**config.mk**
```make
export PLATFORM = ihp-sg13g2
export DESIGN_NAME = unified_ram_arbiter
export DESIGN_NICKNAME = d
export VERILOG_FILES = /design/src/rtl/unified_ram_arbiter.sv
export SDC_FILE = /design/constraint.sdc
export NUM_CORES = 1
export LEC_CHECK = 0
export ABC_AREA = 0
export ABC_CLOCK_PERIOD_IN_PS = 1490
export BUFFER_PORTS_ARGS = -buffer_cell sg13g2_buf_1
export CAP_MARGIN = 0
export CORE_ASPECT_RATIO = 0.9
export CORE_UTILIZATION = 30
export DETAILED_ROUTE_END_ITERATION = 10
export PLACE_DENSITY_LB_ADDON = 0.1
export SKIP_LAST_GASP = 1
export SLEW_MARGIN = 20
export SYNTH_ARGS = -nofsm -noshare
export SYNTH_HDL_FRONTEND = slang
export SYNTH_SLANG_ARGS = --single-unit
```
**constraint.sdc**
```tcl
create_clock -name clock -period 1.49 [get_ports clock]
set_clock_uncertainty 0.15 [all_clocks]
set_input_delay 0.298 -clock clock [delete_from_list [all_inputs] [get_ports clock]]
set_output_delay 0.298 -clock clock [all_outputs]
set_load 0.005 [all_outputs]
```
**src/rtl/unified_ram_arbiter.sv**
```systemverilog
// Arbitrates one single-port synchronous SRAM between instruction-fetch and data requesters.
// Data wins by default; a saturating streak counter forces an instruction grant when fetch is starved.
module unified_ram_arbiter #(
  parameter int ADDR_WIDTH   = 32,
  parameter int DATA_WIDTH   = 32,
  parameter int RAM_LATENCY  = 1,
  parameter int STARVE_LIMIT = 4
) (
  input  logic                    clock,
  input  logic                    reset_,

  input  logic                    inst_req,
  input  logic [DATA_WIDTH/8-1:0] inst_write_strobe,
  input  logic [ADDR_WIDTH-1:0]   inst_address,
  input  logic [DATA_WIDTH-1:0]   inst_write_data,
  output logic                    inst_addr_ok,
  output logic                    inst_data_ok,
  output logic [DATA_WIDTH-1:0]   inst_read_data,

  input  logic                    data_req,
  input  logic [DATA_WIDTH/8-1:0] data_write_strobe,
  input  logic [ADDR_WIDTH-1:0]   data_address,
  input  logic [DATA_WIDTH-1:0]   data_write_data,
  output logic                    data_addr_ok,
  output logic                    data_data_ok,
  output logic [DATA_WIDTH-1:0]   data_read_data,

  output logic                    ram_enabled,
  output logic [DATA_WIDTH/8-1:0] ram_write_strobe,
  output logic [ADDR_WIDTH-1:0]   ram_address,
  output logic [DATA_WIDTH-1:0]   ram_write_data,
  input  logic [DATA_WIDTH-1:0]   ram_read_data
);

  localparam int STRB_WIDTH   = DATA_WIDTH / 8;
  localparam int STREAK_WIDTH = $clog2(STARVE_LIMIT + 1);
  localparam logic [STREAK_WIDTH-1:0] STREAK_MAX = STREAK_WIDTH'(STARVE_LIMIT);
  localparam logic [STREAK_WIDTH-1:0] STREAK_ONE = STREAK_WIDTH'(1);

  logic [STREAK_WIDTH-1:0] streak_q, streak_d;
  logic [RAM_LATENCY-1:0]  vld_q, vld_d;
  logic [RAM_LATENCY-1:0]  src_q, src_d;   // 1 = data requester, 0 = instruction requester

  logic inst_starved;
  logic grant_data;
  logic grant_inst;
  logic grant_any;

  // Grants are gated by reset_ so nothing is accepted while reset is held.
  always_comb begin
    inst_starved = inst_req && (streak_q == STREAK_MAX);
    grant_data   = reset_ && data_req && !inst_starved;
    grant_inst   = reset_ && inst_req && !grant_data;
    grant_any    = grant_data || grant_inst;
  end

  always_comb begin
    ram_enabled      = grant_any;
    ram_write_strobe = '0;
    ram_address      = '0;
    ram_write_data   = '0;
    if (grant_data) begin
      ram_write_strobe = data_write_strobe;
      ram_address      = data_address;
      ram_write_data   = data_write_data;
    end else if (grant_inst) begin
      ram_write_strobe = inst_write_strobe;
      ram_address      = inst_address;
      ram_write_data   = inst_write_data;
    end
  end

  always_comb begin
    streak_d = streak_q;
    if (grant_inst || !inst_req) begin
      streak_d = '0;
    end else if (grant_data && (streak_q != STREAK_MAX)) begin
      streak_d = streak_q + STREAK_ONE;
    end
  end

  // Stage 0 is loaded on grant; the tail stage lines up with valid ram_read_data.
  always_comb begin
    vld_d    = '0;
    src_d    = '0;
    vld_d[0] = grant_any;
    src_d[0] = grant_data;
    for (int i = 1; i < RAM_LATENCY; i++) begin
      vld_d[i] = vld_q[i-1];
      src_d[i] = src_q[i-1];
    end
  end

  always_ff @(posedge clock or negedge reset_) begin
    if (!reset_) begin
      streak_q <= '0;
      vld_q    <= '0;
      src_q    <= '0;
    end else begin
      streak_q <= streak_d;
      vld_q    <= vld_d;
      src_q    <= src_d;
    end
  end

  always_comb begin
    inst_addr_ok   = grant_inst;
    data_addr_ok   = grant_data;
    inst_data_ok   = vld_q[RAM_LATENCY-1] && !src_q[RAM_LATENCY-1];
    data_data_ok   = vld_q[RAM_LATENCY-1] &&  src_q[RAM_LATENCY-1];
    inst_read_data = ram_read_data;
    data_read_data = ram_read_data;
  end

  logic unused_strb;
  assign unused_strb = (STRB_WIDTH == 0);

endmodule

```
### Yosys cells after proc, flatten, opt, wreduce, memory -nomap -nowiden

Index checks and enable logic that the tools add are counted.

| word-level totals | value |
|---|---|
| flip-flop bits (word level) | 5 |
| bits of input ports | 172 |
| output and inout port bits | 137 |
| logic and storage cells | 29 |

| cells by class | value |
|---|---|
| add/subtract/negate cells | 1 |
| eq/ne operators | 2 |
| muxes and demuxes | 8 |
| reduce and logical (&&, ||, !) cells | 15 |

Operators by type and width:

| cell | count |
|---|---|
| $mux W32 | 4 |
| $logic_and A1 B1 Y1 | 8 |
| $mux W4 | 2 |
| $mux W3 | 2 |
| $logic_not A1 Y1 | 4 |
| $add A3 B1 Y3 const B | 1 |
| $eq A3 B3 Y1 const B | 1 |
| $ne A3 B3 Y1 const B | 1 |
| $logic_or A1 B1 Y1 | 2 |
| $reduce_bool A2 Y1 | 1 |

### Depth between registers and ports, before layout

| logic depth | value |
|---|---|
| depth in word-level cells | 8 |
| mapped depth | 7 |
| gate-level depth less buffers | 4 |

### Least setup slack after synthesis

OpenSTA, ideal clock, no wires.

| path | value |
|---|---|
| path kind | input to output |
| start | in inst_req |
| end | out ram_address[15] |
| arrival | 0.853 ns |
| required time | 1.042 ns |
| setup slack | 0.189 ns |
| stages | 7 |
| path buffers | 3 |
| path through | nor2b_1 > a21oi_1 > buf_2 > buf_4 > buf_2 > nand2_1 > o21ai_1 |

| between the ends | value |
|---|---|
| longest elaborated chain between the ends | 7 |
| elaborated cells on any way between the ends | 8 |
| those cells by class | 2 x mux; 6 x reduce/logical |

RTL lines:

| item | line | source |
|---|---|---|
| start: declaration | 12 | `input logic inst_req,` |
| $logic_and A1 B1 Y1 | 51 | `inst_starved = inst_req && (streak_q == STREAK_MAX);` |
| $logic_not A1 Y1 | 52 | `grant_data = reset_ && data_req && !inst_starved;` |
| $logic_and A1 B1 Y1 | 52 |  |
| $logic_not A1 Y1 | 53 | `grant_inst = reset_ && inst_req && !grant_data;` |
| $logic_and A1 B1 Y1 | 53 |  |
| $mux W32 | 66 | `end else if (grant_inst) begin` |
| $mux W32 * | 62 | `if (grant_data) begin` |
| end: declaration | 30 | `output logic [ADDR_WIDTH-1:0] ram_address,` |

Mark *: on every way between the ends. The rest lies on a longest branch, timed or not.

### Worst setup path in the final report

| path | value |
|---|---|
| start | reg streak_q[1] |
| end | out ram_address[30] |

| between the ends | value |
|---|---|
| longest elaborated chain between the ends | 8 |

RTL lines:

| item | line | source |
|---|---|---|
| start: declaration | 40 | `logic [STREAK_WIDTH-1:0] streak_q, streak_d;` |
| start signal: assignment | 100 | `streak_q <= streak_d;` |
| $eq A3 B3 Y1 * | 51 |  |
| $logic_and A1 B1 Y1 * | 51 |  |
| $logic_not A1 Y1 * | 52 |  |
| $logic_and A1 B1 Y1 * | 52 |  |
| $logic_not A1 Y1 | 53 |  |
| $logic_and A1 B1 Y1 | 53 |  |
| $mux W32 | 66 |  |
| $mux W32 * | 62 |  |

Marked as above.

==> flow_summary.ini <==
[job]
cap_violations = 0

[power]
swShare_pct = 29.6
power_frac_seq_pct = 29.4
p_per_area_mw_per_mm2 = 146
fin_total_pwr_uw = 644
peakVddDrop_uv = 1740
intPower_uw = 453
combPwrFrac_pct = 53.6
total_leakage_power_uw = 0.279
power.switching_uw = 191
clkPwrFrac_pct = 17.0

[clock_network]
path_clk_slew_ns = 0.03
cts.sinks = 5
clock_latency_ns = 0.15
h-tree-depth = 1
cts_tree = built
cts_root_buf = buf_4
numCtsBuffers = 3
clock_path_buffers = 2

[global_route]
track_usage_pct = 8.45
grt.overflow.total = 0
metal4_usage_pct = 0.337
grt_pass1_vias = 2273
top_usage_layer = Metal2
antenna_found_initial = 0
use_metal2_pct = 22.2
grt_pass1_wl_um = 15600
grt_max_degree = 9
grt_util_metal3_pct = 12.5

[timing]
setup_tns_ns = -2.10
max-slew-margin-rel_pct = 95.1
setup_viol = 64
hold_viol = 0
worstMarginPinSlew_ns = 0.122
period_share_pct = 105
fmax_ghz = 0.639
slew_viol_final = 0
period_needed_ns = 1.57
fin_ws_ns = -0.0758
drv_fanout = 0
rsz0062_at_grt = true

[floorplan]
nWellTaps = 0
start_util_pct = 30.7
row_count = 23
num_io_pins = 309
die_area_sq_mm = 0.0165
core-area_sq_mm = 0.00851
die_x_um = 133
die_height_um = 124

[worst_setup_path]
path_cells = nand2b_1 > o21ai_1 > nand3_1 > buf_4 > buf_16 > buf_8 > buf_8 > o21ai_1 > buf_2
critPathSlowestCell = dfrbpq_2
critPathMaxStageDelay_ns = 0.18
path_delay_family = buffers and inverters
path_buf_inv = 5
cp_data_required_time_ns = 1.04
startpoint_type = flop
path_max_fanout = 7
endpoint_kind = output pin
crit_type = flop to output pin
cp.arrival_ns = 1.12

[logic_synthesis]
seq_area_frac_synth_pct = 9.36
synthesis.nets = 489
yosysTopAreaCell = o21ai_1
synth_area_sq_mm = 0.00262
synth_seq_cells = 5
syn-mean-instance-area_sq_um = 8.25
synth_area_leaders = o21ai_1, nand2_1, buf_1
ys_warn_count = 1
synth_top_area_share_pct = 24.6
ys_types = 18
synth_cells = 317

[cells_and_area]
final_cell_mix = buf_1, inv_1, o21ai_1
fill_cells = 579
final_cell_area_sq_mm = 0.00440
layout-drive-gt1-share_pct = 13.5
syn2layout_area_growth_pct = 68.0
nets = 678
final-seq-area_sq_um = 249
finish.utilization_pct = 51.6
multiInputGateArea_sq_mm = 0.00135
diodes = 0
final_common_cell = buf_1

[place]
gp_congestion = 0.580
io_buffers = 212
place_area_sq_mm = 0.00393
dp_slack_ns = -0.281
dpl.hpwl_um = 9720

[drt]
wl_per_cell_um = 21.5
drt-total-wl_um = 10900
drt_iter0_drc = 84
vias_per_cell = 4.48
drcViolationCount = 0
vias = 2262
drt_first_pass_iters = 4
postRouteAntennaNets = 0

[min_path]
hp-class = primary input to flop

[status]
violations = setup timing
status = complete, but fails checks
## Yosys cell counts
| cell | n |
|---|---|
| inv_1 | 72 |
| o21ai_1 | 71 |
| nand2_1 | 70 |
| buf_1 | 69 |
| buf_2 | 7 |
| dfrbpq_1 | 5 |
| nor2b_1 | 5 |
| and2_1 | 3 |
| a21oi_1 | 2 |
| a22oi_1 | 2 |
| buf_4 | 2 |
| buf_8 | 2 |
| nand2b_1 | 2 |
| a21o_1 | 1 |
| nand3_1 | 1 |
| nand4_1 | 1 |
| nor3_1 | 1 |
| xor2_1 | 1 |
## stage by stage
stage	std cells	hold WS (ns)
floorplan	317	0.189
global placement	490	0.232
detailed placement	491	0.233
CTS	504	0.259
global route	505	0.280
finish	505	0.263
## flip-flops by register name (all words and copies together) (netlist names)
signal / cells
src_q: 1
vld_q: 1
streak_q: 3
## cells by family after synthesis
group / after synthesis / synth area share (%)
AOI/OAI and AO/OA: 76 / 26.6
xor gates and xnor gates: 1 / 0.555
and+or+nand+nor: 83 / 24.0
DFF: 5 / 9.36
buffers and inverters: 152 / 39.5
## path summary, 6_finish.rpt
kind	start	slack, ns	to	cells after the start
worst max-delay path	streak_q[1]	-0.08	ram_address[30]	9
worst min-delay path	inst_req	0.26	streak_q[2]	4
worst max register to register	streak_q[1]	0.55	streak_q[2]	5
worst min register to register	streak_q[2]	0.30	streak_q[2]	4
max in group asynchronous	reset_	0.62	streak_q[2]	4
min in group asynchronous	reset_	0.40	src_q	3
## area by class of cell
type	instances	share of cell area, %
timing repair buffer	264	53.6
multi-input combinational	160	30.7
inverter	72	8.91
sequential	5	5.65
clock buffer	3	0.991
clock inverter	1	0.124
## what timing repair did
| action | CTS | global route |
|---|---|---|
| hold buffers | 0 | 0 |
| setup buffers | 9 | 1 |
| pin swaps | 8 | 9 |
| resized for setup | 56 | 18 |
| setup endpoints to repair | 70 | 69 |
## routing by layer
metal / vias to the layer above / routed length, um
Metal5: - / 0
Metal4: 0 / 152
Metal3: 45 / 4450
Metal2: 952 / 6250
Metal1: 1265 / -
## power by group through the flow
stage | registers, uW | logic (uW) | clock network (uW)
finish | 189 | 345 | 110
global route | 189 | 383 | 122
CTS | 189 | 337 | 113
detailed placement | 190 | 299 | 0
global placement | 190 | 297 | 0
floorplan | 191 | 153 | 0
## worst register-to-register path, stage delays in order (launching register included)
cell and delay (ns):
dfrbpq_2 0.18, buf_1 0.08, buf_1 0.13, xor2_1 0.13, a22oi_1 0.07, a21oi_1 0.07
Note: power is estimated with default switching activity, not from simulation.
